**config.mk**
```make
export PLATFORM = asap7
export DESIGN_NAME = cr_logical_rs
export DESIGN_NICKNAME = d
export VERILOG_FILES = /design/src/rtl/ppc_types.sv /design/src/rtl/cr_logical_alu.sv /design/src/rtl/cr_logical_rs.sv
export SDC_FILE = /design/constraint.sdc
export NUM_CORES = 1
export LEC_CHECK = 0
export BUFFER_PORTS_ARGS = -buffer_cell BUFx2_ASAP7_75t_R
export CAP_MARGIN = 20
export CORE_MARGIN = 1.2
export CORE_UTILIZATION = 52
export CORNER = TC
export DETAILED_ROUTE_END_ITERATION = 8
export GPL_ROUTABILITY_DRIVEN = 0
export PLACE_DENSITY = 0.75
export SLEW_MARGIN = 40
export SYNTH_ARGS = -nofsm -noshare
export SYNTH_HDL_FRONTEND = slang
export SYNTH_HIERARCHICAL = 1
export SYNTH_MINIMUM_KEEP_SIZE = 0
export SYNTH_SLANG_ARGS = --single-unit
export TNS_END_PERCENT = 100
```
**constraint.sdc**
```tcl
# times in ps, capacitances in fF
create_clock -name clk -period 450 [get_ports clk]
set_input_delay 45 -clock clk [delete_from_list [all_inputs] [get_ports clk]]
set_output_delay 45 -clock clk [all_outputs]
set_load 1 [all_outputs]
```
**src/rtl/ppc_types.sv**
```systemverilog
// Shared types for the PowerPC-style out-of-order core slice.
//   RS_ID_WIDTH  : width of reservation-station tags (matches the CR file)
//   cr_op_t      : CR-logical operation selector
//   cr_operand_t : one CR-field operand slot (valid flag, producer tag, 4-bit value)
package ppc_types;

    localparam int RS_ID_WIDTH = 5;

    typedef enum logic [2:0] {
        CR_AND  = 3'd0,
        CR_OR   = 3'd1,
        CR_XOR  = 3'd2,
        CR_NAND = 3'd3,
        CR_NOR  = 3'd4,
        CR_EQV  = 3'd5,
        CR_ANDC = 3'd6,
        CR_ORC  = 3'd7
    } cr_op_t;

    // value is big-endian: value[0] is the LT bit of the field.
    typedef struct packed {
        logic                   valid;
        logic [RS_ID_WIDTH-1:0] rs_id;
        logic [0:3]             value;
    } cr_operand_t;

endpackage

```
**src/rtl/cr_logical_alu.sv**
```systemverilog
// Combinational CR-logical datapath.
//   op           : logical operation
//   opnd_a/b     : CR fields holding the source bits
//   opnd_t       : old contents of the destination field
//   pos_a/b/t    : bit position (0..3, big-endian) within each field
//   result       : opnd_t with bit pos_t replaced by op(a, b)
module cr_logical_alu
    import ppc_types::*;
(
    input  cr_op_t     op,
    input  logic [0:3] opnd_a,
    input  logic [0:3] opnd_b,
    input  logic [0:3] opnd_t,
    input  logic [1:0] pos_a,
    input  logic [1:0] pos_b,
    input  logic [1:0] pos_t,
    output logic [0:3] result
);

    logic a;
    logic b;
    logic r;

    always_comb begin
        a = opnd_a[pos_a];
        b = opnd_b[pos_b];
        r = 1'b0;
        case (op)
            CR_AND:  r = a & b;
            CR_OR:   r = a | b;
            CR_XOR:  r = a ^ b;
            CR_NAND: r = ~(a & b);
            CR_NOR:  r = ~(a | b);
            CR_EQV:  r = ~(a ^ b);
            CR_ANDC: r = a & ~b;
            CR_ORC:  r = a | ~b;
            default: r = 1'b0;
        endcase
        result        = opnd_t;
        result[pos_t] = r;
    end

endmodule

```
**src/rtl/cr_logical_rs.sv**
```systemverilog
// Reservation station + execution unit for CR-logical instructions.
//   clk, rst              : clock, synchronous active-high reset
//   dispatch_*            : instruction offer (valid/ready, op, CR bit indices)
//   cr_value_valid/value/rs_id : CR file read port (state before this dispatch)
//   update_enable/rs_id   : CR file update port, claims the destination field
//   cdb_*                 : CR result broadcast snooped for pending operands
//   result_*              : finished destination field, valid/ready handshake
module cr_logical_rs
    import ppc_types::*;
#(
    parameter int RS_ID_WIDTH = 5,
    parameter int RS_OFFSET   = 0,
    parameter int NUM_ENTRIES = 2
) (
    input  logic                         clk,
    input  logic                         rst,
    input  logic                         dispatch_valid,
    output logic                         dispatch_ready,
    input  cr_op_t                       dispatch_op,
    input  logic [0:4]                   dispatch_ba,
    input  logic [0:4]                   dispatch_bb,
    input  logic [0:4]                   dispatch_bt,
    input  logic [0:7]                   cr_value_valid,
    input  logic [0:31]                  cr_value,
    input  logic [0:7][RS_ID_WIDTH-1:0]  cr_rs_id,
    output logic [0:7]                   update_enable,
    output logic [0:7][RS_ID_WIDTH-1:0]  update_rs_id,
    input  logic                         cdb_valid,
    input  logic [RS_ID_WIDTH-1:0]       cdb_rs_id,
    input  logic [0:3]                   cdb_value,
    output logic                         result_valid,
    input  logic                         result_ready,
    output logic [RS_ID_WIDTH-1:0]       result_rs_id,
    output logic [0:2]                   result_field,
    output logic [0:3]                   result_value
);

    localparam int IdxW = (NUM_ENTRIES > 1) ? $clog2(NUM_ENTRIES) : 1;

    // opnd[0] = A (field of ba), opnd[1] = B (field of bb), opnd[2] = T (old field of bt)
    typedef struct packed {
        cr_op_t                 op;
        logic [1:0]             pos_a;
        logic [1:0]             pos_b;
        logic [1:0]             pos_t;
        logic [2:0]             field_t;
        cr_operand_t [2:0]      opnd;
    } entry_t;

    function automatic logic [RS_ID_WIDTH-1:0] tag_of(input logic [IdxW-1:0] idx);
        return RS_ID_WIDTH'(RS_OFFSET + int'(idx));
    endfunction

    logic [NUM_ENTRIES-1:0] busy_q, busy_d;
    entry_t                 entry_q [NUM_ENTRIES];
    entry_t                 entry_d [NUM_ENTRIES];
    logic                   lock_q, lock_d;
    logic [IdxW-1:0]        lock_idx_q, lock_idx_d;

    logic                   alloc_found;
    logic [IdxW-1:0]        alloc_idx;
    logic                   rdy_found;
    logic [IdxW-1:0]        rdy_idx;
    logic [IdxW-1:0]        sel_idx;
    logic                   fire;
    logic [2:0]             fld [3];
    entry_t                 new_entry;
    entry_t                 sel_entry;

    // Free-entry allocation and ready-entry selection, both lowest index first.
    always_comb begin
        alloc_found = 1'b0;
        alloc_idx   = '0;
        rdy_found   = 1'b0;
        rdy_idx     = '0;
        for (int k = 0; k < NUM_ENTRIES; k++) begin
            if (!busy_q[k] && !alloc_found) begin
                alloc_found = 1'b1;
                alloc_idx   = IdxW'(k);
            end
            if (busy_q[k] && !rdy_found && entry_q[k].opnd[0].valid &&
                entry_q[k].opnd[1].valid && entry_q[k].opnd[2].valid) begin
                rdy_found = 1'b1;
                rdy_idx   = IdxW'(k);
            end
        end
    end

    // A presented-but-unaccepted result pins the selection so a lower entry
    // becoming ready cannot change the outputs mid-handshake.
    assign sel_idx        = lock_q ? lock_idx_q : rdy_idx;
    assign sel_entry      = entry_q[sel_idx];
    assign result_valid   = lock_q | rdy_found;
    assign result_rs_id   = tag_of(sel_idx);
    assign result_field   = sel_entry.field_t;
    assign dispatch_ready = alloc_found;
    assign fire           = dispatch_valid && alloc_found && !rst;

    // Build the entry being dispatched from the pre-update CR file state.
    always_comb begin
        fld[0] = dispatch_ba[0:2];
        fld[1] = dispatch_bb[0:2];
        fld[2] = dispatch_bt[0:2];
        new_entry         = '0;
        new_entry.op      = dispatch_op;
        new_entry.pos_a   = dispatch_ba[3:4];
        new_entry.pos_b   = dispatch_bb[3:4];
        new_entry.pos_t   = dispatch_bt[3:4];
        new_entry.field_t = dispatch_bt[0:2];
        for (int j = 0; j < 3; j++) begin
            new_entry.opnd[j].rs_id = cr_rs_id[fld[j]];
            if (cr_value_valid[fld[j]]) begin
                new_entry.opnd[j].valid = 1'b1;
                new_entry.opnd[j].value = cr_value[{fld[j], 2'b00} +: 4];
            end else if (cdb_valid && (cr_rs_id[fld[j]] == cdb_rs_id)) begin
                // Producer is broadcasting this very cycle: forward it.
                new_entry.opnd[j].valid = 1'b1;
                new_entry.opnd[j].value = cdb_value;
            end
        end
    end

    always_comb begin
        update_enable = '0;
        update_rs_id  = '0;
        if (fire) begin
            update_enable[dispatch_bt[0:2]] = 1'b1;
            update_rs_id[dispatch_bt[0:2]]  = tag_of(alloc_idx);
        end
    end

    always_comb begin
        busy_d = busy_q;
        for (int k = 0; k < NUM_ENTRIES; k++) begin
            entry_d[k] = entry_q[k];
            for (int j = 0; j < 3; j++) begin
                if (busy_q[k] && !entry_q[k].opnd[j].valid && cdb_valid &&
                    (entry_q[k].opnd[j].rs_id == cdb_rs_id)) begin
                    entry_d[k].opnd[j].valid = 1'b1;
                    entry_d[k].opnd[j].value = cdb_value;
                end
            end
        end
        if (result_valid && result_ready) begin
            busy_d[sel_idx] = 1'b0;
        end
        // alloc_idx is a free entry, so it never collides with the one retiring.
        if (fire) begin
            busy_d[alloc_idx]  = 1'b1;
            entry_d[alloc_idx] = new_entry;
        end
        lock_d     = result_valid && !result_ready;
        lock_idx_d = sel_idx;
    end

    always_ff @(posedge clk) begin
        if (rst) begin
            busy_q     <= '0;
            lock_q     <= 1'b0;
            lock_idx_q <= '0;
            for (int k = 0; k < NUM_ENTRIES; k++) begin
                entry_q[k] <= '0;
            end
        end else begin
            busy_q     <= busy_d;
            lock_q     <= lock_d;
            lock_idx_q <= lock_idx_d;
            for (int k = 0; k < NUM_ENTRIES; k++) begin
                entry_q[k] <= entry_d[k];
            end
        end
    end

    cr_logical_alu u_alu (
        .op     (sel_entry.op),
        .opnd_a (sel_entry.opnd[0].value),
        .opnd_b (sel_entry.opnd[1].value),
        .opnd_t (sel_entry.opnd[2].value),
        .pos_a  (sel_entry.pos_a),
        .pos_b  (sel_entry.pos_b),
        .pos_t  (sel_entry.pos_t),
        .result (result_value)
    );

endmodule

```
**asap7_excerpts/config.mk**
```make
# From asap7/config.mk (excerpt)
# A value set with ?= is a default, which the design's own settings replace.
export DONT_USE_CELLS          = *x1p*_ASAP7* *xp*_ASAP7*
export DONT_USE_CELLS          += SDF* ICG*
export IO_PLACER_H             ?= M4
export IO_PLACER_V             ?= M5
export PLACE_DENSITY ?= 0.60
export MIN_ROUTING_LAYER       ?= M2
export MIN_CLK_ROUTING_LAYER   ?= M4
export MAX_ROUTING_LAYER       ?= M7
```
**asap7_excerpts/tech.lef**
```lef
# From asap7/lef/asap7_tech_1x_201209.lef (excerpt)
LAYER M2
  TYPE ROUTING ;
  DIRECTION HORIZONTAL ;
  WIDTH 0.018 ;
  PITCH 0.045 0.036 ;
END M2
LAYER M3
  TYPE ROUTING ;
  DIRECTION VERTICAL ;
  PITCH 0.036 ;
  WIDTH 0.018 ;
END M3
LAYER M4
  TYPE ROUTING ;
  DIRECTION HORIZONTAL ;
  PITCH 0.048 ;
  WIDTH 0.024 ;
END M4
LAYER M5
  TYPE ROUTING ;
  DIRECTION VERTICAL ;
  PITCH 0.048 ;
  WIDTH 0.024 ;
END M5
LAYER M6
  TYPE ROUTING ;
  DIRECTION HORIZONTAL ;
  PITCH 0.064 ;
  WIDTH 0.032 ;
END M6
LAYER M7
  TYPE ROUTING ;
  DIRECTION VERTICAL ;
  PITCH 0.064 ;
  WIDTH 0.032 ;
  TYPE ROUTING ;
  DIRECTION VERTICAL ;
END M7
# From asap7/lef/asap7sc7p5t_28_R_1x_220121a.lef (excerpt)
SITE asap7sc7p5t
  CLASS CORE ;
  SIZE 0.054 BY 0.270 ;
END asap7sc7p5t
```
**asap7_excerpts/setRC.tcl**
```tcl
# From asap7/setRC.tcl (excerpt)
# Resistance in kohm and capacitance in fF, per um of wire. Final timing uses extracted values instead.
set_layer_rc -layer M2 -resistance 4.62311E-02 -capacitance 1.84542E-01
set_layer_rc -layer M3 -resistance 3.63251E-02 -capacitance 1.53955E-01
set_layer_rc -layer M4 -resistance 2.03083E-02 -capacitance 1.89434E-01
set_layer_rc -layer M5 -resistance 1.93005E-02 -capacitance 1.71593E-01
set_layer_rc -layer M6 -resistance 1.18619E-02 -capacitance 1.76146E-01
set_layer_rc -layer M7 -resistance 1.25311E-02 -capacitance 1.47030E-01
set_wire_rc -signal -resistance 3.23151E-02 -capacitance 1.73323E-01
set_wire_rc -clock -resistance 5.13971E-02 -capacitance 1.44549E-01
```
**asap7_excerpts/cells.lib**
```liberty
/* Excerpt of the cell library that the flow read, with its values unchanged. Cells: for some kinds
   of gate, the type with the most total area after synthesis of run 1. Some cells of the worst
   setup path after layout of run 1 are included. Some of that path's arcs have their delay table,
   with only the index points near the path's slews and loads. Of an arc's conditions, only those
   that set its delay on the path are kept. The other tables are samples, cut to their first index
   points. All files have the units and conditions of the first. Everything else is left out. */
/* asap7/lib/NLDM/asap7sc7p5t_AO_RVT_TT_nldm_211120.lib.gz */
library (asap7sc7p5t_AO_RVT_TT_nldm_211120) {
  delay_model : table_lookup;
  capacitive_load_unit (1,ff);
  leakage_power_unit : "1pW";
  time_unit : "1ps";
  voltage_unit : "1V";
  nom_temperature : 25;
  nom_voltage : 0.7;
  operating_conditions (PVT_0P7V_25C) {
    process : 1;
    temperature : 25;
    voltage : 0.7;
  }
  lu_table_template (delay_template_7x7_x1) {
    variable_1 : input_net_transition;
    variable_2 : total_output_net_capacitance;
  }
  cell (AO21x1_ASAP7_75t_R) {
    area : 0.08748;
    leakage_power () {
      value : 121.333;
    }
    pin (Y) {
      direction : output;
      function : "(A1 * A2) + (B)";
    }
    pin (A1) {
      direction : input;
      capacitance : 0.556025;
      rise_capacitance : 0.556025;
      fall_capacitance : 0.547479;
    }
    pin (A2) {
      direction : input;
      capacitance : 0.57002;
      rise_capacitance : 0.57002;
      fall_capacitance : 0.56961;
    }
    pin (B) {
      direction : input;
      capacitance : 0.570737;
      rise_capacitance : 0.56451;
      fall_capacitance : 0.570737;
    }
  }
  cell (AOI221x1_ASAP7_75t_R) {
    area : 0.20412;
    pin (Y) {
      direction : output;
      function : "(!A1 * !B1 * !C) + (!A1 * !B2 * !C) + (!A2 * !B1 * !C) + (!A2 * !B2 * !C)";
      timing () {
        related_pin : "A1";
        timing_sense : negative_unate;
        timing_type : combinational;
        when : "(A2 * !B1 * !B2 * !C)";
        cell_fall (delay_template_7x7_x1) {
          index_1 ("20, 40, 80");
          index_2 ("1.44, 2.88");
          values ( \
            "24.7628, 33.1673", \
            "31.3667, 39.5919", \
            "41.7228, 52.3005" \
          );
        }
      }
    }
    pin (A1) {
      direction : input;
      capacitance : 0.882277;
      rise_capacitance : 0.86557;
      fall_capacitance : 0.882277;
    }
    pin (A2) {
      direction : input;
      capacitance : 0.835462;
      rise_capacitance : 0.826787;
      fall_capacitance : 0.835462;
    }
    pin (B1) {
      direction : input;
      capacitance : 0.88196;
      rise_capacitance : 0.869518;
      fall_capacitance : 0.88196;
    }
    pin (B2) {
      direction : input;
      capacitance : 0.841105;
      rise_capacitance : 0.8349;
      fall_capacitance : 0.841105;
    }
    pin (C) {
      direction : input;
      capacitance : 0.869254;
      rise_capacitance : 0.869254;
      fall_capacitance : 0.868518;
    }
  }
}
/* asap7/lib/NLDM/asap7sc7p5t_INVBUF_RVT_TT_nldm_220122.lib.gz */
library (asap7sc7p5t_INVBUF_RVT_TT_nldm_211120) {
  lu_table_template (delay_template_7x7_x1) {
    variable_1 : input_net_transition;
    variable_2 : total_output_net_capacitance;
  }
  cell (BUFx6f_ASAP7_75t_R) {
    area : 0.1458;
    pin (Y) {
      direction : output;
      function : "A";
      timing () {
        related_pin : "A";
        timing_sense : positive_unate;
        timing_type : combinational;
        cell_rise (delay_template_7x7_x1) {
          index_1 ("40, 80");
          index_2 ("2.88, 5.76, 11.52");
          values ( \
            "24.7103, 27.1907, 31.4782", \
            "31.5073, 34.1041, 38.4662" \
          );
        }
      }
    }
    pin (A) {
      direction : input;
      capacitance : 1.20287;
      rise_capacitance : 1.20169;
      fall_capacitance : 1.20287;
    }
  }
  cell (INVx1_ASAP7_75t_R) {
    area : 0.04374;
    pin (Y) {
      direction : output;
      function : "!A";
      timing () {
        related_pin : "A";
        timing_sense : negative_unate;
        timing_type : combinational;
        cell_rise (delay_template_7x7_x1) {
          index_1 ("10, 20, 40");
          index_2 ("1.44, 2.88");
          values ( \
            "11.6159, 17.3129", \
            "15.2686, 21.1646", \
            "20.6986, 28.2361" \
          );
        }
      }
    }
    pin (A) {
      direction : input;
      capacitance : 0.619928;
      rise_capacitance : 0.619928;
      fall_capacitance : 0.619647;
    }
  }
}
/* asap7/lib/NLDM/asap7sc7p5t_OA_RVT_TT_nldm_211120.lib.gz */
library (asap7sc7p5t_OA_RVT_TT_nldm_211120) {
  lu_table_template (delay_template_7x7_x1) {
    variable_1 : input_net_transition;
    variable_2 : total_output_net_capacitance;
  }
  cell (OA211x2_ASAP7_75t_R) {
    area : 0.11664;
    leakage_power () {
      value : 158.446;
    }
    pin (Y) {
      direction : output;
      function : "(A1 * B * C) + (A2 * B * C)";
    }
    pin (A1) {
      direction : input;
      capacitance : 0.488092;
      rise_capacitance : 0.483123;
      fall_capacitance : 0.488092;
    }
    pin (A2) {
      direction : input;
      capacitance : 0.516908;
      rise_capacitance : 0.516651;
      fall_capacitance : 0.516908;
    }
    pin (B) {
      direction : input;
      capacitance : 0.393812;
      rise_capacitance : 0.393812;
      fall_capacitance : 0.387549;
    }
    pin (C) {
      direction : input;
      capacitance : 0.404454;
      rise_capacitance : 0.404454;
      fall_capacitance : 0.395856;
    }
  }
  cell (OA31x2_ASAP7_75t_R) {
    area : 0.2187;
    pin (Y) {
      direction : output;
      function : "(A1 * B1) + (A2 * B1) + (A3 * B1)";
      timing () {
        related_pin : "A3";
        timing_sense : positive_unate;
        timing_type : combinational;
        cell_fall (delay_template_7x7_x1) {
          index_1 ("10, 20, 40");
          index_2 ("1.44, 2.88");
          values ( \
            "24.9254, 28.4735", \
            "27.7707, 31.3022", \
            "32.913, 36.5482" \
          );
        }
      }
    }
    pin (A1) {
      direction : input;
      capacitance : 0.881756;
      rise_capacitance : 0.865563;
      fall_capacitance : 0.881756;
    }
    pin (A2) {
      direction : input;
      capacitance : 0.886317;
      rise_capacitance : 0.871746;
      fall_capacitance : 0.886317;
    }
    pin (A3) {
      direction : input;
      capacitance : 1.06364;
      rise_capacitance : 1.06364;
      fall_capacitance : 1.06217;
    }
    pin (B1) {
      direction : input;
      capacitance : 0.5018;
      rise_capacitance : 0.5018;
      fall_capacitance : 0.494049;
    }
  }
}
/* asap7/lib/NLDM/asap7sc7p5t_SEQ_RVT_TT_nldm_220123.lib */
library (asap7sc7p5t_SEQ_RVT_TT_nldm_220123) {
  lu_table_template (delay_template_7x7) {
    variable_1 : input_net_transition;
    variable_2 : total_output_net_capacitance;
  }
  power_lut_template (passive_power_template_7x1) {
    variable_1 : input_transition_time;
  }
  cell (DFFHQNx1_ASAP7_75t_R) {
    area : 0.2916;
    leakage_power () {
      value : 229.737;
    }
    pin (QN) {
      direction : output;
      function : "IQN";
      timing () {
        related_pin : "CLK";
        timing_sense : non_unate;
        timing_type : rising_edge;
        cell_fall (delay_template_7x7) {
          index_1 ("20, 40, 80");
          index_2 ("1.44, 2.88");
          values ( \
            "55.6394, 63.9543", \
            "61.2689, 69.5821", \
            "69.0054, 77.3232" \
          );
        }
      }
    }
    pin (CLK) {
      direction : input;
      capacitance : 0.474736;
      rise_capacitance : 0.474467;
      fall_capacitance : 0.474736;
      internal_power () {
        when : "(!D * !QN)";
        fall_power (passive_power_template_7x1) {
          index_1 ("5, 10");
          values ( \
            "0.573837, 0.570405" \
          );
        }
      }
    }
    pin (D) {
      direction : input;
      capacitance : 0.558822;
      rise_capacitance : 0.558822;
      fall_capacitance : 0.555706;
    }
    ff (IQN,IQNN) {
      clocked_on : "CLK";
      next_state : "!D";
    }
  }
}
/* asap7/lib/NLDM/asap7sc7p5t_SIMPLE_RVT_TT_nldm_211120.lib.gz */
library (asap7sc7p5t_SIMPLE_RVT_TT_nldm_211120) {
  cell (NAND2x1_ASAP7_75t_R) {
    area : 0.08748;
    leakage_power () {
      value : 91.2355;
    }
    pin (Y) {
      direction : output;
      function : "(!A) + (!B)";
    }
    pin (A) {
      direction : input;
      capacitance : 0.990183;
      rise_capacitance : 0.990183;
      fall_capacitance : 0.953971;
    }
    pin (B) {
      direction : input;
      capacitance : 0.990331;
      rise_capacitance : 0.988843;
      fall_capacitance : 0.990331;
    }
  }
}
```
Cells and area after synthesis of run 1, for the excerpt's cell types
{"lib_cell": "DFFHQNx1", "n": 88, "total_area_um2": 25.661}
{"lib_cell": "OA211x2", "n": 103, "total_area_um2": 12.014}
{"lib_cell": "NAND2x1", "n": 119, "total_area_um2": 10.410}
{"lib_cell": "AO21x1", "n": 86, "total_area_um2": 7.523}
{"lib_cell": "INVx1", "n": 80, "total_area_um2": 3.499}
{"lib_cell": "AOI221x1", "n": 7, "total_area_um2": 1.429}
{"lib_cell": "BUFx6f", "n": 8, "total_area_um2": 1.166}
{"lib_cell": "OA31x2", "n": 4, "total_area_um2": 0.875}
{"lib_cell": "other types (40)", "n": 606, "total_area_um2": 62.942}
{"lib_cell": "all cells", "n": 1101, "total_area_um2": 125.519}

Cell delays on the worst setup path of the routed design of run 1
Extracted parasitics: loads include the wires, and delays are computed at the effective capacitance, not at the whole load.
{"block": "layout_path_start", "path_type": "register to output", "launch_clk_at_ps": 65.8}
{"lib_cell": "DFFHQNx1", "pins": "CLK -> QN", "edges": "rise -> fall", "wire_delay_in_ps": 0.0, "in_slew_ps": 29.5, "load_cap_fF": 1.48, "arc_delay_ps": 58.5, "t_out_ps": 124.3}
{"lib_cell": "OR4x1", "pins": "C -> Y", "edges": "fall -> fall", "wire_delay_in_ps": 0.1, "in_slew_ps": 25.2, "load_cap_fF": 1.95, "arc_delay_ps": 46.4, "t_out_ps": 170.8}
{"lib_cell": "AND5x1", "pins": "A -> Y", "edges": "fall -> fall", "wire_delay_in_ps": 0.3, "in_slew_ps": 23.3, "load_cap_fF": 1.27, "arc_delay_ps": 26.8, "t_out_ps": 197.9}
{"lib_cell": "AOI21x1", "pins": "A2 -> Y", "edges": "fall -> rise", "wire_delay_in_ps": 0.2, "in_slew_ps": 12.9, "load_cap_fF": 5.45, "arc_delay_ps": 30.7, "t_out_ps": 228.8}
{"lib_cell": "BUFx6f", "pins": "A -> Y", "edges": "rise -> rise", "wire_delay_in_ps": 0.4, "in_slew_ps": 56.3, "load_cap_fF": 4.83, "arc_delay_ps": 28.9, "t_out_ps": 258.0}
{"lib_cell": "AND2x4", "pins": "B -> Y", "edges": "rise -> rise", "wire_delay_in_ps": 0.6, "in_slew_ps": 13.5, "load_cap_fF": 1.19, "arc_delay_ps": 19.2, "t_out_ps": 277.8}
{"lib_cell": "AOI21x1", "pins": "B -> Y", "edges": "rise -> fall", "wire_delay_in_ps": 0.1, "in_slew_ps": 8.5, "load_cap_fF": 2.25, "arc_delay_ps": 11.7, "t_out_ps": 289.6}
{"lib_cell": "INVx1", "pins": "A -> Y", "edges": "fall -> rise", "wire_delay_in_ps": 0.1, "in_slew_ps": 25.5, "load_cap_fF": 1.82, "arc_delay_ps": 18.4, "t_out_ps": 308.2}
{"lib_cell": "AO211x2", "pins": "A2 -> Y", "edges": "rise -> rise", "wire_delay_in_ps": 0.1, "in_slew_ps": 22.5, "load_cap_fF": 3.97, "arc_delay_ps": 36.8, "t_out_ps": 345.1}
{"lib_cell": "AOI221x1", "pins": "A1 -> Y", "edges": "rise -> fall", "wire_delay_in_ps": 0.5, "in_slew_ps": 24.6, "load_cap_fF": 2.67, "arc_delay_ps": 33.3, "t_out_ps": 379.0}
{"lib_cell": "OR4x1", "pins": "C -> Y", "edges": "fall -> fall", "wire_delay_in_ps": 0.2, "in_slew_ps": 47.4, "load_cap_fF": 1.15, "arc_delay_ps": 46.4, "t_out_ps": 425.7}
{"lib_cell": "OA31x2", "pins": "A3 -> Y", "edges": "fall -> fall", "wire_delay_in_ps": 0.1, "in_slew_ps": 17.4, "load_cap_fF": 0.70, "arc_delay_ps": 25.2, "t_out_ps": 451.0}
{"lib_cell": "BUFx3", "pins": "A -> Y", "edges": "fall -> fall", "wire_delay_in_ps": 0.1, "in_slew_ps": 10.7, "load_cap_fF": 1.14, "arc_delay_ps": 18.1, "t_out_ps": 469.1}
{"block": "layout_capture", "arrival_time_ps": 469.2, "t_required_ps": 405.0, "setup_slack_ps": -64.2}

==> results of run 1 <==
state kept, by name, summed over array words and instances (netlist names):
signal and count:
busy_q 2, lock_idx_q 1, lock_q 1, entry_q 84
metrics by stage:
step           hold WS (ps)  area, um2
4_1_cts              0.1917      135.4
3_5_place_dp          63.94      132.2
2_1_floorplan         53.35      127.2
5_1_grt              0.7407      135.9
3_3_place_gp          63.02      132.2
6_report              1.887      135.9
worst max-delay path, stage by stage (launching register included):
cell and delay [ps]:
DFFHQNx1 59, OR4x1 46, AND5x1 27, AOI21x1 31, BUFx6f 29, AND2x4 19
AOI21x1 12, INVx1 18, AO211x2 37, AOI221x1 33, OR4x1 46, OA31x2 25
BUFx3 18
metal layers:
metal | part of all wire (%) | wire [um]
M7 | 0 | 0
M6 | 0 | 0
M5 | 3.3 | 101
M4 | 12 | 357
M3 | 47 | 1423
M2 | 38 | 1171
power breakdown:
part / total, uW / leakage [uW] / switching, uW / internal [uW]
Sequential: 278 / 0.0198 / 18.0 / 260
Clock: 139 / 0.00192 / 91.5 / 47.3
Combinational: 282 / 0.0951 / 142 / 140
Total: 699 / 0.117 / 251 / 448
cell type report:
| class | instances | area, um2 |
|---|---|---|
| repair buffers | 182 | 14.10 |
| well taps | 112 | 3.266 |
| clock buffers | 10 | 0.9914 |
| clock inverters | 6 | 1.050 |
| flip-flops and latches | 88 | 25.66 |
| multi-input cells | 807 | 85.37 |
| inverters | 85 | 3.893 |
| tie cells | 36 | 1.575 |
| fillers | 1310 | 97.61 |
cells in the mapped netlist, drive strengths merged:
cell type	instances
NAND2	122
BUF	120
OA211	103
AO21	96
DFFHQN	88
INV	85
AND2	84
OAI21	68
OA21	61
OR3	51
NOR2	49
AOI21	31
OR2	19
AND3	17
XNOR2	16
XOR2	12
AND4	10
AND5	10
OR4	10
AOI221	7
AOI22	7
AO22	5
AO31	5
NAND3	5
AO211	4
AO221	4
OA31	4
OR5	3
AO33	2
AO32	1
AOI211	1
TIELO	1
path summary, 6_finish.rpt:
check                      start               to  slack [ps]
setup / recovery   entry_q[0][9]  result_value[2]         -64
hold / removal      result_ready           lock_q           2
setup reg to reg   entry_q[1][8]    entry_q[1][3]         123
hold reg to reg   entry_q[0][31]   entry_q[0][31]          65
logic make-up after synthesis:
family	synth area share (%)
flip-flops	20.44
buffers and inverters	11.56
AND/OR/NAND/NOR	28.05
XOR/XNOR	3.601
other	0.03485
AO/OA/AOI/OAI	36.31
what timing repair did:
item / CTS / global route
endpoints found under the hold margin: 12 / 4
setup buffers: 4 / 4
pin swaps: 6 / 0
endpoints found under the setup margin: 4 / 4
gates cloned: 2 / 0
resized for setup: 6 / 0
hold buffers: 7 / 2
==> impl_metrics.json, run 1 <==
{
  "start_util_pct": 53.75,
  "ir_worst_vdd_uv": 2149,
  "fmax_mhz": 1945,
  "die_h_um": 17.94,
  "netlist_area_um2": 125.5,
  "hp-class": "in -> reg",
  "numCtsBuffers": 9,
  "coreArea_um2": 233.5,
  "utilization_pct": 58.20,
  "avgRoutedWirePerCell_um": 2.303,
  "grt_pass1_vias": 9199,
  "period_share_pct": 114.3,
  "yosys_warnings": 33,
  "antenna_cells": 0,
  "synth_top_area_share_pct": 20.44,
  "worst_pin_slew_ps": 179.5,
  "drt-total-wl_um": 3054,
  "power.density_nw_per_um2": 5143,
  "syn_to_final_growth_pct": 8.270,
  "setup_violations": 4,
  "drv_slew": 0,
  "crit_arrival_ps": 469,
  "min_delay_path_depth": 3,
  "post-route-min-period_ps": 514.2,
  "antenna_left": 0,
  "placedCellCount": 1291,
  "final_nets": 1321,
  "drive_above_1_share_pct": 44.07,
  "tns_ps": -255.9,
  "die_area_um2": 321.7,
  "clock_sinks": 88,
  "power_uw": 698.9,
  "track_usage_pct": 11.17,
  "slew_headroom_pct": 43.90,
  "status": "finished with violations",
  "crit_fanout": 6,
  "rsz0062_at_grt": "yes",
  "top_usage_layer": "M2",
  "die_x_um": 17.94,
  "grt_use_m2_pct": 26.80,
  "drcViolationCount": 0,
  "synthCells": 1101,
  "startpoint_type": "register",
  "reg2reg_depth": 6,
  "clk_path_buf_depth": 2,
  "clock_skew_ps": 6.450,
  "p_leak_uw": 0.1168,
  "end_kind": "output port",
  "place_ws_ps": 7.061,
  "synth.yosys.seq_area_share_pct": 20.44,
  "grtUsagem3_pct": 21.67,
  "overflow": 0,
  "critPathKind": "reg -> out",
  "cap_viol_max_count": 0,
  "h-tree-depth": 3,
  "hold_violations": 0,
  "fin_ws_ps": -64.21,
  "portBuffers": 137,
  "layout_commonest_cell": "BUFx2",
  "vias": 10250,
  "cts_root_buf": "BUFx4",
  "io-pin-count": 174,
  "dp_hpwl_um": 2346,
  "tritoncts": "done",
  "layout_common_cells": "BUFx2 (146), NAND2x1 (119), OA211x2 (103)",
  "final-instance-count-excl-fill": 1326,
  "dr.pass1.iters": 4,
  "clock_latency_ps": 69,
  "violations": "setup timing",
  "yosysUniqueCellTypes": 48,
  "path_clk_slew_ps": 29,
  "grt_start_max_net_pins": 48,
  "vias_per_cell": 7.726,
  "m4_usage_pct": 3.240,
  "grt_pass1_wl_um": 4697,
  "yosys-top-cells-area": "DFFHQNx1 (20%), OA211x2 (9.6%), NAND2x1 (8.3%), OAI21x1 (6.3%), AO21x1 (6.0%)",
  "drt-initial-drc-count": 206,
  "row_count": 56,
  "yosys.area.top_type": "DFFHQNx1",
  "syn_area_per_cell_um2": 0.1140,
  "worstPathRequired_ps": 405,
  "synth_seq_cells": 88
}
(Power assumes the default switching activity.)
==> run 2: changes to the inputs <==
--- a/config.mk
+++ b/config.mk
@@ -7,12 +7,12 @@
 export LEC_CHECK = 0
 export BUFFER_PORTS_ARGS = -buffer_cell BUFx2_ASAP7_75t_R
 export CAP_MARGIN = 20
-export CORE_MARGIN = 1.2
-export CORE_UTILIZATION = 52
+export CORE_MARGIN = 1
+export CORE_UTILIZATION = 35
 export CORNER = TC
 export DETAILED_ROUTE_END_ITERATION = 8
 export GPL_ROUTABILITY_DRIVEN = 0
-export PLACE_DENSITY = 0.75
+export PLACE_DENSITY = 0.68
 export SLEW_MARGIN = 40
 export SYNTH_ARGS = -nofsm -noshare
 export SYNTH_HDL_FRONTEND = slang
==> run 2 against run 1 <==
Against the previous run: die area rose by 36%; core utilization down 19 points; critical endpoint is now result_value[1]; global-route usage decreased by 2.4 points; first-iteration DRC count is 33% higher; clock skew down 0.83 ps; largest power group unchanged; hold slack better by 2.2 ps; worst setup slack improved by 0.14 ps; via count up 0.89%; the run still ends with setup timing unresolved; register-to-register slack about the same.
==> impl_metrics.json, run 2 (synthesis gave the netlist of run 1 again) <==
{
  "drt-initial-drc-count": 274,
  "clock_latency_ps": 67,
  "antenna_left": 0,
  "die_h_um": 20.94,
  "worst_pin_slew_ps": 123.6,
  "drv_slew": 0,
  "grt_pass1_wl_um": 4901,
  "tritoncts": "done",
  "hold_violations": 0,
  "h-tree-depth": 3,
  "syn_to_final_growth_pct": 9.607,
  "rsz0062_at_grt": "yes",
  "status": "finished with violations",
  "fillers": 1812,
  "p_leak_uw": 0.1192,
  "overflow": 0,
  "clock_sinks": 88,
  "violations": "setup timing",
  "startpoint_type": "register",
  "grt_start_max_net_pins": 42,
  "vias": 10340,
  "clk_path_buf_depth": 2,
  "rr_startpoint": "entry_q[1][5]",
  "largest_reg_flops": 84,
  "path_clk_slew_ps": 29,
  "placedCellCount": 1319,
  "utilization_pct": 39.07,
  "tns_ps": -254.1,
  "slew_headroom_pct": 61.37,
  "critPathKind": "reg -> out",
  "die_area_um2": 438.4,
  "dr.pass1.iters": 4,
  "layout_commonest_cell": "BUFx2",
  "cp_cell_sequence": "OR4x1 -> AND5x1 -> AOI21x1 -> BUFx6f -> AND2x4 -> AOI21x1 -> INVx1 -> AO211x2 -> AOI221x1 -> OR4x1 -> OA31x2 -> BUFx3",
  "post-route-min-period_ps": 514.1,
  "coreArea_um2": 352.1,
  "die_x_um": 20.94,
  "reg2reg_depth": 6,
  "fin_ws_ps": -64.07,
  "max_stage_delay_ps": 58,
  "start_util_pct": 35.65,
  "crit_fanout": 7,
  "crit_slowest_cell": "DFFHQNx1",
  "crit_arrival_ps": 469,
  "hp-class": "in -> reg",
  "antenna_cells": 0,
  "ir_worst_vdd_uv": 1601,
  "final_nets": 1327,
  "dp_hpwl_um": 2527,
  "final-instance-count-excl-fill": 1358,
  "r2r_slack_ps": 123,
  "cap_viol_max_count": 0,
  "fmax_mhz": 1945,
  "avgRoutedWirePerCell_um": 2.398,
  "drive_above_1_share_pct": 44.34,
  "vias_per_cell": 7.611,
  "io-pin-count": 174,
  "end_kind": "output port",
  "regToRegEndpoint": "entry_q[1][0]",
  "clock_skew_ps": 5.616,
  "track_usage_pct": 8.785,
  "grt_pass1_vias": 8967,
  "cts_root_buf": "BUFx4",
  "portBuffers": 137,
  "drt-total-wl_um": 3256,
  "setup.worst_path.start": "entry_q[0][19]",
  "cp-endpoint": "result_value[1]",
  "setup_violations": 4,
  "reg.largest.list": "entry_q: 84 flops, busy_q: 2 flops",
  "power.density_nw_per_um2": 5416,
  "worstPathRequired_ps": 405,
  "drcViolationCount": 0,
  "row_count": 69,
  "top_register": "entry_q",
  "numCtsBuffers": 9,
  "layout_common_cells": "BUFx2 (144), NAND2x1 (119), OA211x2 (103)",
  "period_share_pct": 114.2
}
-- run 2: cell types whose count changed in the layout (fill, tap and decap cells not counted), sizes merged --
cell     before  now
CKINVDC       2    0
INV          89   88
BUF         192  201
-- run 2: how the worst min path moves through the flow --
stage / slack (ps) / depth (start not counted) / start / to
after floorplan: 53 / 2 / result_ready / lock_q
after global placement: 62 / 2 / entry_q[0][31] / entry_q[0][31]
after detailed placement: 63 / 2 / entry_q[0][30] / entry_q[0][30]
after CTS: 0.04 / 2 / dispatch_ba[3] / entry_q[1][38]
after global routing: 0.3 / 3 / result_ready / lock_q
final: 4 / 3 / result_ready / lock_q
-- run 2: final cells by class --
type / instances / area (um2) / area share [%]
tie: 36 / 1.575 / 1.145
sequential: 88 / 25.66 / 18.65
clock buffer: 13 / 2.027 / 1.473
multi-input combinational: 807 / 85.37 / 62.05
inverter: 85 / 3.893 / 2.830
clock inverter: 3 / 0.3062 / 0.2226
tap: 138 / 4.024 / 2.925
timing repair buffer: 188 / 14.73 / 10.70
-- run 2: report_power, final --
part	internal, uW	leakage, uW	total [uW]	switching (uW)
clock network	92.4	0.00316	182	89.8
registers	260	0.0198	278	17.9
logic	141	0.0963	285	143
-- run 2: stage by stage --
stage	hold slack [ps]	setup slack, ps	area, um2	total power, uW
floorplan	53.35	0.8876	127.2	522.8
global placement	62.10	9.997	133.0	564.4
detailed placement	63.47	3.119	133.0	566.5
CTS	0.03832	-62.79	136.4	741.8
global route	0.2838	-81.02	137.6	765.4
finish	4.101	-64.07	137.6	745.2
-- run 2: layer usage --
| layer | vias up | track usage (%) | routed length (um) |
|---|---|---|---|
| M7 | - | 0 | 0 |
| M6 | 0 | 0 | 3 |
| M5 | 2 | 1.779 | 87 |
| M4 | 95 | 2.833 | 371 |
| M3 | 665 | 16.56 | 1484 |
| M2 | 5573 | 21.64 | 1308 |
| M1 | 4001 | - | - |
-- run 2: timing repair --
action | in CTS | in global routing
hold buffers | 8 | 1
endpoints found under the hold margin | 15 | 2
pin swaps | 6 | 3
cloned | 2 | 0
setup buffers | 2 | 8
gates resized for setup | 7 | 0
setup endpoints to repair | 4 | 4
-- run 2: critical path, delay by kind of cell (launching register included) --
kind	cells	cell delay, ps
AOI/OAI and AO/OA	5	140
and+or+nand+nor	4	137
buffers and inverters	3	67
DFF	1	58
==> run 3: changes to the inputs <==
--- a/config.mk
+++ b/config.mk
@@ -12,6 +12,7 @@
 export CORNER = TC
 export DETAILED_ROUTE_END_ITERATION = 8
 export GPL_ROUTABILITY_DRIVEN = 0
+export HOLD_SLACK_MARGIN = 12.0
 export PLACE_DENSITY = 0.68
 export SLEW_MARGIN = 40
 export SYNTH_ARGS = -nofsm -noshare
==> run 3 against run 2 <==
Against the previous run: largest power group unchanged; wire length unchanged; the flow still finishes with violations (setup timing); die area unchanged; critical path depth unchanged; hold slack better by 12 ps; power about the same; first-iteration DRC count up 1.1%; clock skew about the same.
==> impl_metrics.json, run 3 (synthesis gave the netlist of run 1 again) <==
{
  "status": "finished with violations",
  "violations": "setup timing",
  "p_leak_uw": 0.1193,
  "final_nets": 1328,
  "row_count": 69,
  "clock_skew_ps": 5.665,
  "io-pin-count": 174,
  "worstPathRequired_ps": 405,
  "switchingPower_uw": 250.8,
  "start_util_pct": 35.65,
  "fillers": 1813,
  "startpoint_type": "register",
  "layout_common_cells": "BUFx2 (145), NAND2x1 (119), OA211x2 (103)",
  "slew_headroom_pct": 60.43,
  "end_kind": "output port",
  "grt_start_max_net_pins": 42,
  "cap_viol_max_count": 0,
  "route.m3.wl_um": 1486,
  "vias": 10380,
  "fin_ws_ps": -63.93,
  "path_clk_slew_ps": 30,
  "dr_wl_m4_um": 368,
  "clock_latency_ps": 67,
  "drt-initial-drc-count": 277,
  "tns_ps": -254.1,
  "h-tree-depth": 3,
  "rr_startpoint": "entry_q[1][5]",
  "rsz0062_at_grt": "yes",
  "reg.largest.list": "entry_q: 84 flops, busy_q: 2 flops",
  "worst_pin_slew_ps": 126.6,
  "syn_to_final_growth_pct": 9.665,
  "drcViolationCount": 0,
  "setup.worst_path.start": "entry_q[0][19]",
  "clkPwrFrac_pct": 24.4,
  "placed_cell_area_um2": 133.0,
  "min_from": "dispatch_op[1]",
  "hold_violations": 0,
  "post-route-min-period_ps": 513.9,
  "setup_violations": 4,
  "antenna_cells": 0,
  "crit_arrival_ps": 469,
  "overflow": 0,
  "largest_reg_flops": 84,
  "fmax_mhz": 1946,
  "p_int_uw": 494.1,
  "dr.pass1.iters": 4,
  "swShare_pct": 33.66,
  "die_area_um2": 438.4,
  "place_ws_ps": 3.119,
  "tritoncts": "done",
  "final_area_um2": 137.7,
  "clk_path_buf_depth": 2,
  "antenna_left": 0,
  "coreArea_um2": 352.1,
  "avgRoutedWirePerCell_um": 2.396,
  "drv_slew": 0,
  "m2Wirelength_um": 1316,
  "seqPwrFrac_pct": 37.3,
  "drive_above_1_share_pct": 44.39,
  "drt-total-wl_um": 3256,
  "portBuffers": 137,
  "hp-class": "in -> reg",
  "grt_pass1_vias": 8973,
  "ir_worst_vdd_uv": 1609,
  "numCtsBuffers": 9,
  "top_register": "entry_q",
  "die_h_um": 20.94,
  "track_usage_pct": 8.785,
  "dp_hpwl_um": 2527,
  "critPathKind": "reg -> out",
  "finalHoldWorstSlack_ps": 16.45,
  "crit_fanout": 7,
  "die_x_um": 20.94,
  "grt_pass1_wl_um": 4902,
  "p_comb_share_pct": 38.3,
  "vias_per_cell": 7.635,
  "clock_sinks": 88,
  "power.density_nw_per_um2": 5413,
  "layout_commonest_cell": "BUFx2",
  "cts_root_buf": "BUFx4",
  "period_share_pct": 114.2
}
==> run 3: cell types whose count changed in the layout (fill, tap and decap cells not counted) <==
| cell | previous run | this run |
|---|---|---|
| BUFx2 | 144 | 145 |
==> run 3: critical path, stage by stage, from the launching register on <==
cell,delay [ps]
DFFHQNx1,58
OR4x1,45
AND5x1,26
AOI21x1,31
BUFx6f,30
AND2x4,20
AOI21x1,12
INVx1,18
AO211x2,36
AOI221x1,35
OR4x1,47
OA31x2,26
BUFx3,19
==> run 3: stage by stage <==
stage | cells | util, % | total power [uW]
after floorplan | 1136 | - | 522.8
after global placement | 1319 | 37.78 | 564.4
after detailed placement | 1319 | 37.78 | 566.5
after CTS | 1349 | 38.79 | 742.1
after global routing | 1359 | 39.09 | 765.6
final | 1359 | 39.09 | 745.1
==> run 3: layer usage <==
layer	vias to the layer above	GRT usage, %	share of wire [%]
M1	4003	-	-
M2	5589	21.65	40
M3	691	16.56	46
M4	93	2.824	11
M5	0	1.779	2.6
M6	0	0	0
M7	-	0	0
==> run 3: area by class of cell <==
class	instances	area (um2)	share of cell area, %
flip-flops and latches	88	25.66	18.64
multi-input cells	807	85.37	62.02
well taps	138	4.024	2.923
repair buffers	189	14.80	10.75
tie cells	36	1.575	1.144
inverters	85	3.893	2.828
clock inverters	3	0.3062	0.2224
clock buffers	13	2.027	1.472
==> run 3: worst paths after layout <==
kind | to | slack, ps | cells past startpoint
worst max-delay path | result_value[1] | -64 | 12
worst min-delay path | entry_q[0][40] | 16 | 3
worst max register to register | entry_q[1][2] | 124 | 6
worst min register to register | entry_q[0][30] | 63 | 2
==> run 3: power by group through the flow <==
stage	Clock, uW	Sequential, uW	Combinational (uW)
after floorplan	0	286	237
after global placement	0	288	277
after detailed placement	0	288	279
after CTS	181	278	283
after global routing	189	279	298
final	182	278	285
==> run 3: what timing repair did <==
item,in CTS,in global routing
endpoints found under the setup margin,4,4
hold buffers,10,0
cloned,2,0
hold endpoints to repair,19,0
pin swaps,6,3
setup buffers,2,8
gates resized for setup,7,0
